[src/rtl/uart_tx_buffer.sv]
// Byte FIFO between CPU stores and a UART transmitter, drained by a start/busy handshake FSM.
// Define UART_TXBUF_DROP_COUNT_EN to add the saturating Drop_Count output.
module uart_tx_buffer #(
    parameter int DEPTH     = 16,
    parameter int AW        = 4,
    parameter int START_TMO = 64
) (
    input  logic        clock_50MHz,
    input  logic        Reset,
    input  logic        WriteEnable,
    input  logic [31:0] Data_In,
    input  logic        Tx_Busy,
    output logic        Tx_Start,
    output logic [7:0]  Tx_Data,
    output logic        Full,
    output logic        Empty,
    output logic [AW:0] Level,
    output logic        Overflow,
    output logic        Tmo_Flag
`ifdef UART_TXBUF_DROP_COUNT_EN
    ,
    output logic [15:0] Drop_Count
`endif
);

    localparam int PW = AW + 1;
    localparam int CW = $clog2(START_TMO + 1);

    typedef enum logic [1:0] {
        IDLE      = 2'd0,
        START     = 2'd1,
        WAIT_DONE = 2'd2
    } state_t;

    state_t        state_q, state_d;
    logic [7:0]    mem_q [DEPTH];
    logic [AW:0]   wptr_q, wptr_d;
    logic [AW:0]   rptr_q, rptr_d;
    logic [7:0]    tx_data_q, tx_data_d;
    logic          tx_start_q, tx_start_d;
    logic [CW-1:0] tmo_cnt_q, tmo_cnt_d;
    logic          ovf_q, ovf_d;
    logic          tmo_q, tmo_d;
    logic          push, pop, drop;
    logic          unused_data;

    assign unused_data = ^Data_In[31:8];

    // Extra wrap bit distinguishes full from empty when the index bits match.
    assign Full  = (wptr_q[AW] != rptr_q[AW]) && (wptr_q[AW-1:0] == rptr_q[AW-1:0]);
    assign Empty = (wptr_q == rptr_q);
    assign Level = wptr_q - rptr_q;

    assign push = WriteEnable && !Full && !Reset;
    assign drop = WriteEnable &&  Full && !Reset;

    assign wptr_d = push ? wptr_q + PW'(1) : wptr_q;
    assign rptr_d = pop  ? rptr_q + PW'(1) : rptr_q;
    assign ovf_d  = ovf_q | drop;

    always_comb begin
        state_d   = state_q;
        tx_data_d = tx_data_q;
        tmo_cnt_d = tmo_cnt_q;
        tmo_d     = tmo_q;
        pop       = 1'b0;
        unique case (state_q)
            IDLE: begin
                if (!Empty && !Tx_Busy) begin
                    pop       = 1'b1;
                    tx_data_d = mem_q[rptr_q[AW-1:0]];
                    tmo_cnt_d = '0;
                    state_d   = START;
                end
            end
            START: begin
                // The byte is already popped; a timeout abandons it rather than retrying.
                if (Tx_Busy) begin
                    state_d = WAIT_DONE;
                end else if (tmo_cnt_q == CW'(START_TMO - 1)) begin
                    state_d = IDLE;
                    tmo_d   = 1'b1;
                end else begin
                    tmo_cnt_d = tmo_cnt_q + CW'(1);
                end
            end
            WAIT_DONE: begin
                if (!Tx_Busy) state_d = IDLE;
            end
            default: state_d = IDLE;
        endcase
        tx_start_d = (state_d == START);
    end

    always_ff @(posedge clock_50MHz) begin
        if (push) mem_q[wptr_q[AW-1:0]] <= Data_In[7:0];
    end

    always_ff @(posedge clock_50MHz) begin
        if (Reset) begin
            state_q    <= IDLE;
            wptr_q     <= '0;
            rptr_q     <= '0;
            tx_data_q  <= 8'h00;
            tx_start_q <= 1'b0;
            tmo_cnt_q  <= '0;
            ovf_q      <= 1'b0;
            tmo_q      <= 1'b0;
        end else begin
            state_q    <= state_d;
            wptr_q     <= wptr_d;
            rptr_q     <= rptr_d;
            tx_data_q  <= tx_data_d;
            tx_start_q <= tx_start_d;
            tmo_cnt_q  <= tmo_cnt_d;
            ovf_q      <= ovf_d;
            tmo_q      <= tmo_d;
        end
    end

    assign Tx_Start = tx_start_q;
    assign Tx_Data  = tx_data_q;
    assign Overflow = ovf_q;
    assign Tmo_Flag = tmo_q;

`ifdef UART_TXBUF_DROP_COUNT_EN
    logic [15:0] drop_cnt_q, drop_cnt_d;

    assign drop_cnt_d = (drop && (drop_cnt_q != 16'hFFFF)) ? drop_cnt_q + 16'd1 : drop_cnt_q;

    always_ff @(posedge clock_50MHz) begin
        if (Reset) drop_cnt_q <= 16'h0000;
        else       drop_cnt_q <= drop_cnt_d;
    end

    assign Drop_Count = drop_cnt_q;
`endif

endmodule
[config.mk]
export PLATFORM = asap7
export DESIGN_NAME = uart_tx_buffer
export DESIGN_NICKNAME = d
export VERILOG_FILES = /design/src/rtl/uart_tx_buffer.sv
export SDC_FILE = /design/constraint.sdc
export NUM_CORES = 1
export LEC_CHECK = 0
export BUFFER_PORTS_ARGS = -buffer_cell BUFx4_ASAP7_75t_R
export CAP_MARGIN = 20
export CORE_UTILIZATION = 45
export CORNER = BC
export DETAILED_ROUTE_END_ITERATION = 7
export GPL_TIMING_DRIVEN = 0
export HOLD_SLACK_MARGIN = 5.0
export MAX_ROUTING_LAYER = M5
export PLACE_DENSITY = 0.63
export SETUP_SLACK_MARGIN = 40.0
export SLEW_MARGIN = 10
export SYNTH_ARGS = -nofsm -noshare
export SYNTH_HDL_FRONTEND = slang
export SYNTH_SLANG_ARGS = --single-unit
[constraint.sdc]
# times in ps, capacitances in fF
create_clock -name clock_50MHz -period 250 [get_ports clock_50MHz]
set_input_delay 0 -clock clock_50MHz [delete_from_list [all_inputs] [get_ports clock_50MHz]]
set_output_delay 0 -clock clock_50MHz [all_outputs]
set_load 0.5 [all_outputs]
==> results_dict.tcl, run 1 <==
set metrics [dict create \
    slew_headroom_pct 79.87 \
    cts_made_buffers 17 \
    finalSetupViolCount 0 \
    finalHoldViolations 0 \
    p_leak_nw 115.5 \
    combPwrFrac_pct 28.5 \
    clkTransAtPathRegs_ps 14 \
    syn_inst 852 \
    final_cell_mix "DFFHQNx1, AO21x1, NOR2x2" \
    async_flop_share_pct 0 \
    cp_data_arrival_time_ps 305 \
    cts_tree "done" \
    vias_per_cell 7.102 \
    antenna_cells 0 \
    final_nets 1060 \
    portBuffers 28 \
    critPathLaunchType "flip-flop" \
    drtIter0Drc 157 \
    rr_endpoint "mem_q[11][6]" \
    yosys_most_used_dff "DFFHQNx1" \
    critPathMaxStageDelay_ps 48 \
    hp-class "in -> reg" \
    area_delta_synth_final_pct 31.23 \
    coreArea_um2 246.9 \
    timing.rr.start "rptr_q[0]" \
    grt_pass1_vias 7367 \
    fin_util_pct 60.04 \
    rows 58 \
    die_w_um 17.85 \
    clkLatencyLatePin_ps 65 \
    crit_end "mem_q[11][6]" \
    ys_ff_latch 157 \
    reg2reg_slack_ps 0.4 \
    crit_chain "BUFx3 > BUFx6f > XNOR2x1 > INVx2 > OR5x1 > BUFx3 > BUFx6f > AND3x4 > BUFx12f > BUFx12f > NOR2x2 > AO21x2" \
    crit_start "rptr_q[0]" \
    clkPwrFrac_pct 32.3 \
    drtPass1Iterations 6 \
    syn-num-nets 890 \
    wire_per_inst_um 2.487 \
    vdd_drop_max_mv 7.921 \
    crit_family "buffers and inverters" \
    cp_slowest_cell "DFFHQNx2" \
    crit_buf_inv 7 \
    dr_wl_m3_mm 1.433 \
    drc 0 \
    maxCapViolCount 0 \
    ctsHtreeMaxLevel 4 \
    syn_area_per_cell_um2 0.1326 \
    grt_pass1_wl_mm 4.183 \
    top_level_ports 54 \
    start_util_pct 45.75 \
    vias 8174 \
    grt.total_usage_pct 13.97 \
    rr_worst_depth 12 \
    synth.yosys.seq_area_share_pct 40.52 \
    gp_congestion 0.6427 \
    tightest_slew_ps 64.42 \
    cts-root-buf "BUFx4" \
    fmax_mhz 4006 \
    crit_path_end_kind "flip-flop" \
    clk_path_buf_depth 2 \
    fin_crit_ps 249.6 \
    cp.depth 12 \
    p_sw_mw 0.8871 \
    cts_sinks 157 \
    dpl.hpwl_mm 1.830 \
    yosysWarnings 1 \
    wl_m2_mm 1.162 \
    wirelength_mm 2.862 \
    path_class "reg -> reg" \
    ys_types 42 \
    syn_area_um2 113.0 \
    layout-drive-gt1-share_pct 50.72 \
    fin_crit_sh_pct 99.84 \
    slew_viol_final 0 \
    outcome "completed" \
    die_h_um 17.85 \
    tns_ps 0 \
    grt_max_degree 17 \
    required_ps 305 \
    fin_worst_skew_ps 4.566 \
    dieArea_um2 318.4 \
    gr-total-overflow 0 \
    power_density_nw_per_um2 20510 \
    wl_m4_um 230 \
    swShare_pct 29.18 \
    rsz0062_at_grt "yes" \
    intPower_mw 2.153 \
    cp_max_fo 7 \
    final_common_cell "DFFHQNx1" \
    pwr-share-seq_pct 39.3 \
    ant_nets 0 \
]
cell type report:
type / instances / area [µm²]
buffer: 63 / 8.792
clock buffer: 21 / 4.389
clock inverter: 11 / 2.522
fill: 1234 / 98.66
inverter: 74 / 3.441
multi-input combinational: 558 / 63.63
sequential: 157 / 45.82
tap: 116 / 3.383
timing repair buffer: 151 / 16.29
metal layers:
layer,part of all wire [%],track usage [%]
M2,41,25.56
M3,50,22.01
M4,8.0,2.934
M5,1.2,1.623
M6,0,-
M7,0,-
synthesized netlist by cell type (3+ instances only):
cell | instances | area share, %
AND5x2 | 12 | 3.1
AO21x1 | 120 | 9.3
OR3x1 | 19 | 1.5
OR2x2 | 4 | 0.31
BUFx4f | 4 | 0.41
NAND2x1 | 56 | 4.3
OA211x2 | 47 | 4.9
AO21x2 | 31 | 2.8
BUFx6f | 23 | 3.0
OR4x1 | 4 | 0.36
OA21x2 | 13 | 1.2
AOI21x1 | 8 | 0.83
AO32x1 | 4 | 0.41
AO221x1 | 3 | 0.39
BUFx2 | 34 | 2.2
NOR2x1 | 134 | 10
INVx1 | 71 | 2.7
AND3x1 | 19 | 1.5
AOI211x1 | 3 | 0.46
AND4x1 | 4 | 0.36
OA31x2 | 5 | 0.97
XNOR2x2 | 10 | 1.4
DFFHQNx1 | 157 | 41
AND2x2 | 38 | 2.9
power by group through the flow:
stage,Clock (mW),Combinational (mW),Sequential (mW)
after floorplan,0,0.516,1.20
after global placement,0,0.647,1.21
after detailed placement,0,0.648,1.21
after CTS,0.984,0.807,1.18
after global routing,1.02,0.895,1.20
final,0.981,0.865,1.19
sequential cells by signal, summed over array words and instances, names as in the netlist:
name,flops
Tmo_Flag,1
tmo_cnt_q,7
wptr_q,5
mem_q,128
Tx_Data,8
state_q,2
Overflow,1
rptr_q,5
how the worst min path moves through the flow:
stage,startpoint,to,slack (ps),cells after the start
floorplan,Data_In[0],mem_q[7][0],4,1
global placement,Reset,tmo_cnt_q[6],14,2
detailed placement,Reset,tmo_cnt_q[6],14,2
CTS,Reset,tmo_cnt_q[6],7,6
global route,WriteEnable,wptr_q[1],8,6
finish,Reset,tmo_cnt_q[6],7,6
what timing repair did:
item	in CTS	in global routing
gates resized for setup	113	107
hold buffers	42	0
pin swaps	33	14
setup buffers	48	10
gates cloned	9	14
endpoints found under the hold margin	157	0
endpoints found under the setup margin	147	161
cell families after synthesis:
family          Yosys count  share of synthesized area, %
fa+ha+maj                 4                        0.5936
xor+xnor                 16                         2.323
buf+inv                 137                         8.685
compound gates          242                         22.43
flops                   157                         40.52
simple gates            296                         25.45
metrics by stage:
step                      cells  power [mW]  setup slack [ps]  instance area [µm²]  hold WS (ps)
after floorplan             852       1.717             35.75                113.5         3.578
after global routing       1151       3.110            -3.721                148.3         7.641
after global placement      996       1.854            -1.363                119.8         14.30
after detailed placement    996       1.856            -1.998                119.8         14.42
final                      1151       3.040            0.3894                148.3         7.411
after CTS                  1127       2.970            -6.335                140.1         6.702
worst min-delay path, stage by stage:
cell	delay (ps)
BUFx2	10
BUFx2	11
BUFx2	12
BUFx6f	10
BUFx2	27
AOI211x1	11
Power figures use the tool's default switching activity.
==> run 2: changes to the inputs <==
--- a/config.mk
+++ b/config.mk
@@ -6,14 +6,14 @@
 export NUM_CORES = 1
 export LEC_CHECK = 0
 export BUFFER_PORTS_ARGS = -buffer_cell BUFx4_ASAP7_75t_R
-export CAP_MARGIN = 20
-export CORE_UTILIZATION = 45
+export CORE_ASPECT_RATIO = 0.6
+export CORE_UTILIZATION = 40
 export CORNER = BC
 export DETAILED_ROUTE_END_ITERATION = 7
 export GPL_TIMING_DRIVEN = 0
 export HOLD_SLACK_MARGIN = 5.0
 export MAX_ROUTING_LAYER = M5
-export PLACE_DENSITY = 0.63
+export PLACE_DENSITY = 0.58
 export SETUP_SLACK_MARGIN = 40.0
 export SLEW_MARGIN = 10
 export SYNTH_ARGS = -nofsm -noshare
==> run 2 against run 1 <==
Sequential cell count unchanged. Non-clock buffer count increased by 7. Routed wire length increased by 6.3%. Global-route usage decreased by 0.47 points. Final area increased by 0.47%. Sequential share of layout area decreased by 0.15 points. Hold slack improved by 2.9 ps. First-iteration DRC count increased by 37%. Power increased by 9.7%. Maximum frequency increased by 0.64%.
==> results_dict.tcl, run 2 (synthesis results as in run 1) <==
set metrics [dict create \
    rows 47 \
    cts_tree "done" \
    final_cell_area_um2 149.0 \
    fin_ws_ps 1.973 \
    slew_viol_final 0 \
    cp_max_fo 5 \
    crit_path_end_kind "flip-flop" \
    gr-total-overflow 0 \
    grt_pass1_wl_mm 4.362 \
    vdd_drop_max_mv 15.72 \
    largest_reg_flops 128 \
    grt.total_usage_pct 13.50 \
    finalSetupViolCount 0 \
    tns_ps 0 \
    power_density_nw_per_um2 22380 \
    fin_crit_sh_pct 99.21 \
    portBuffers 28 \
    die_w_um 23.70 \
    fin_util_pct 54.21 \
    cp_data_arrival_time_ps 299 \
    p_total_mw 3.334 \
    final_cell_mix "DFFHQNx1, AO21x1, NOR2x2" \
    start_util_pct 41.12 \
    area_delta_synth_final_pct 31.85 \
    outcome "completed" \
    place_worst_setup_slack_ps -4.137 \
    clkTransAtPathRegs_ps 10 \
    fin_crit_ps 248.0 \
    dpl.hpwl_mm 1.984 \
    drc 0 \
    antenna_cells 0 \
    drtPass1Iterations 4 \
    grt_pass1_vias 7264 \
    final_nets 1067 \
    cts_sinks 157 \
    ctsHtreeMaxLevel 4 \
    wl_m2_mm 1.411 \
    clk_path_buf_depth 2 \
    finalHoldViolations 0 \
    n_fill_cell 1362 \
    p_leak_nw 118.5 \
    top_level_ports 54 \
    vias_per_cell 7.422 \
    dr_wl_m3_mm 1.231 \
    hp-class "in -> reg" \
    cts_made_buffers 17 \
    vias 8431 \
    wire_per_inst_um 2.678 \
    wl_m4_um 369 \
    dp_cells 974 \
    fmax_mhz 4032 \
    slew_headroom_pct 78.28 \
    tightest_slew_ps 69.50 \
    dieArea_um2 355.9 \
    regArea_um2 45.82 \
    final-instance-count-excl-fill 1136 \
    gp_congestion 0.6414 \
    whs_ps 10.30 \
    layout-drive-gt1-share_pct 51.15 \
    dpl_cell_area_um2 119.1 \
    maxCapViolCount 0 \
    ant_nets 0 \
    fin_worst_skew_ps 5.256 \
    die_h_um 15.02 \
    critPathLaunchType "flip-flop" \
    path_class "reg -> reg" \
    multiInputGateArea_um2 63.76 \
    cts-root-buf "BUFx8" \
    clkLatencyLatePin_ps 62 \
    required_ps 301 \
    grt_max_degree 17 \
    coreArea_um2 274.8 \
    wirelength_mm 3.042 \
    rsz0062_at_grt "yes" \
    drtIter0Drc 215 \
    final_common_cell "DFFHQNx1" \
]
run 2: cell types whose count changed in the layout (fill, tap and decap cells not counted), sizes merged:
cell     delta
BUF        +13
CKINVDC     -6
run 2: layer usage:
metal	share of wire, %	vias up	global-route usage, %
M1	-	3200	-
M5	0.99	0	1.495
M2	46	4751	28.80
M4	12	38	4.507
M6	0	0	-
M3	40	442	16.50
M7	0	-	-
run 2: final timing paths:
path / startpoint / to / slack (ps) / depth (start not counted)
max: rptr_q[0] / mem_q[10][3] / 2 / 11
min: Reset / tmo_cnt_q[5] / 10 / 6
max reg2reg: rptr_q[0] / mem_q[10][3] / 2 / 11
min reg2reg: tmo_cnt_q[6] / tmo_cnt_q[6] / 40 / 1
run 2: worst max-delay path: stages, from the launching register on:
cell      delay (ps)
DFFHQNx2          47
BUFx3             17
BUFx6f            12
XNOR2x1           16
INVx2              6
OR5x1             42
BUFx6f            22
BUFx6f            13
AND5x2            19
BUFx6f            20
NOR2x1             8
AO21x1            12
run 2: where the power goes:
part	switching (mW)	internal, mW	leakage (nW)	total (mW)
logic	0.366	0.513	89.6	0.879
clock network	0.440	0.811	7.35	1.25
registers	0.0933	1.11	21.6	1.20
total	0.899	2.43	119	3.33
run 2: area by class of cell:
class / count / area share [%]
buffer: 63 / 5.882
clock buffer: 27 / 4.767
clock inverter: 5 / 0.3132
inverter: 74 / 2.310
multi-input combinational: 558 / 42.80
sequential: 157 / 30.76
tap: 94 / 1.840
timing repair buffer: 158 / 11.32
run 2: repair_timing:
action,CTS,global route
pin swaps,43,27
resized for setup,132,94
setup buffers,55,12
setup endpoints to repair,150,160
hold buffers,42,0
cloned,14,7
hold endpoints to repair,157,0
==> run 3: changes to the inputs <==
--- a/config.mk
+++ b/config.mk
@@ -6,14 +6,14 @@
 export NUM_CORES = 1
 export LEC_CHECK = 0
 export BUFFER_PORTS_ARGS = -buffer_cell BUFx4_ASAP7_75t_R
-export CORE_ASPECT_RATIO = 0.6
-export CORE_UTILIZATION = 40
+export CORE_ASPECT_RATIO = 0.9
+export CORE_UTILIZATION = 30
 export CORNER = BC
 export DETAILED_ROUTE_END_ITERATION = 7
 export GPL_TIMING_DRIVEN = 0
 export HOLD_SLACK_MARGIN = 5.0
 export MAX_ROUTING_LAYER = M5
-export PLACE_DENSITY = 0.58
+export PLACE_DENSITY = 0.46
 export SETUP_SLACK_MARGIN = 40.0
 export SLEW_MARGIN = 10
 export SYNTH_ARGS = -nofsm -noshare
==> run 3 against run 2 <==
Largest cell class unchanged. Hold slack worse by 2.5 ps. Clock-buffer cell count is 9 lower. First-iteration DRC count is 8.8% lower. Final area is the same. Sequential cell count did not move. Sequential share of layout area unchanged. Critical endpoint is now Level[4].
==> results_dict.tcl, run 3 (synthesis results as in run 1) <==
set metrics [dict create \
    cts-root-buf "BUFx4" \
    ctsHtreeMaxLevel 4 \
    final_nets 1073 \
    reg2reg_slack_ps 1 \
    grt_pass1_wl_mm 4.615 \
    final_cell_area_um2 149.0 \
    critPathLaunchType "flip-flop" \
    crit_chain "INVx3 > BUFx6f > AND2x4 > FAx1 > MAJx2 > MAJx2 > XNOR2x2 > BUFx6f" \
    finalSetupViolCount 0 \
    finalHoldViolations 0 \
    die_w_um 22.46 \
    n_fill_cell 1782 \
    drtPass1Iterations 4 \
    p_leak_nw 116.5 \
    whs_ps 7.845 \
    cp_max_fo 2 \
    drc 0 \
    cp_data_arrival_time_ps 250 \
    top_level_ports 54 \
    clkLatencyLatePin_ps 72 \
    dpl_cell_area_um2 120.3 \
    grt_pass1_vias 7284 \
    tightest_slew_ps 60.82 \
    timing.rr.start "rptr_q[0]" \
    required_ps 250 \
    dieArea_um2 458.3 \
    place_worst_setup_slack_ps -3.561 \
    path_class "reg -> out" \
    cts_sinks 157 \
    whs_path_depth 6 \
    outcome "completed" \
    drtIter0Drc 196 \
    grt_max_degree 17 \
    rr_endpoint "mem_q[7][1]" \
    critPathMaxStageDelay_ps 48 \
    cts_made_buffers 17 \
    fmax_mhz 4004 \
    clk_path_buf_depth 2 \
    gp_congestion 0.6463 \
    regArea_um2 45.82 \
    rows 67 \
    layout-drive-gt1-share_pct 50.95 \
    final_common_cell "DFFHQNx1" \
    maxCapViolCount 0 \
    rsz0062_at_grt "yes" \
    holdPathEnd "mem_q[5][0]" \
    cp_slowest_cell "DFFHQNx2" \
    largest_reg_flops 128 \
    hp-class "in -> reg" \
    tns_ps 0 \
    dpl.hpwl_mm 2.092 \
    power_density_nw_per_um2 20010 \
    gr-total-overflow 0 \
    coreArea_um2 369.3 \
    worstHoldStart "Data_In[0]" \
    cts_tree "done" \
    wire_per_inst_um 2.709 \
    wirelength_mm 3.202 \
    ant_nets 0 \
    final_cell_mix "DFFHQNx1, AO21x1, NOR2x2" \
    vdd_drop_max_mv 6.542 \
    grt.total_usage_pct 11.16 \
    die_h_um 20.41 \
    clkTransAtPathRegs_ps 14 \
    antenna_cells 0 \
    fin_worst_skew_ps 11.05 \
    fin_util_pct 40.34 \
    area_delta_synth_final_pct 31.85 \
    portBuffers 28 \
    crit_path_end_kind "output pin" \
    fin_crit_sh_pct 99.89 \
    vias_per_cell 6.989 \
    rr_worst_depth 12 \
    slew_viol_final 0 \
    crit_start "rptr_q[0]" \
    vias 8261 \
    fin_crit_ps 249.7 \
    multiInputGateArea_um2 63.58 \
    start_util_pct 30.60 \
    fin_ws_ps 0.2770 \
    slew_headroom_pct 80.99 \
]
==> run 3: per-layer routing <==
| metal | GRT usage [%] | wire [µm] | vias up |
|---|---|---|---|
| M1 | - | - | 3214 |
| M2 | 21.36 | 1461 | 4680 |
| M3 | 16.54 | 1502 | 335 |
| M4 | 2.654 | 210 | 32 |
| M5 | 1.115 | 28 | 0 |
| M6 | - | 0 | 0 |
| M7 | - | 0 | - |
==> run 3: through the flow <==
stage	total power, mW	instances
after floorplan	1.717	852
after global placement	1.869	1014
after detailed placement	1.869	1014
after CTS	2.937	1168
after global routing	3.056	1182
final	2.981	1182
==> run 3: worst max-delay path by stage <==
stage,slack [ps],endpoint,cells past startpoint
global route,-7,Level[4],8
detailed placement,-4,Level[4],8
global placement,-4,Level[4],8
floorplan,36,mem_q[13][5],8
finish,0.3,Level[4],8
CTS,-5,Level[4],8
==> run 3: cell type report <==
cell class              count  area share, %
clock buffers              18          2.339
flip-flops and latches    157          30.76
plain buffers              63          5.882
inverters                  74          2.320
well taps                 134          2.623
multi-input cells         558          42.68
repair buffers            164          11.91
clock inverters            14          1.478
==> run 3: critical path: cells and delay by family, from the launching register on <==
kind,cells,cell delay [ps]
XOR/XNOR,1,26
buffers and inverters,3,34
adder cells (fa/ha/maj),3,62
flip-flops,1,48
AND/OR/NAND/NOR,1,13
==> run 3: repair_timing <==
| item | CTS | global route |
|---|---|---|
| gates cloned | 21 | 2 |
| pin swaps | 42 | 17 |
| endpoints found under the setup margin | 147 | 161 |
| gates resized for setup | 132 | 95 |
| setup buffers | 57 | 11 |
| hold buffers | 44 | 1 |
| endpoints found under the hold margin | 157 | 4 |
==> run 3: power by group <==
part / switching, mW / internal [mW] / total [mW]
Sequential: 0.0866 / 1.11 / 1.19
Combinational: 0.369 / 0.522 / 0.891
Clock: 0.459 / 0.440 / 0.898
Total: 0.914 / 2.07 / 2.98
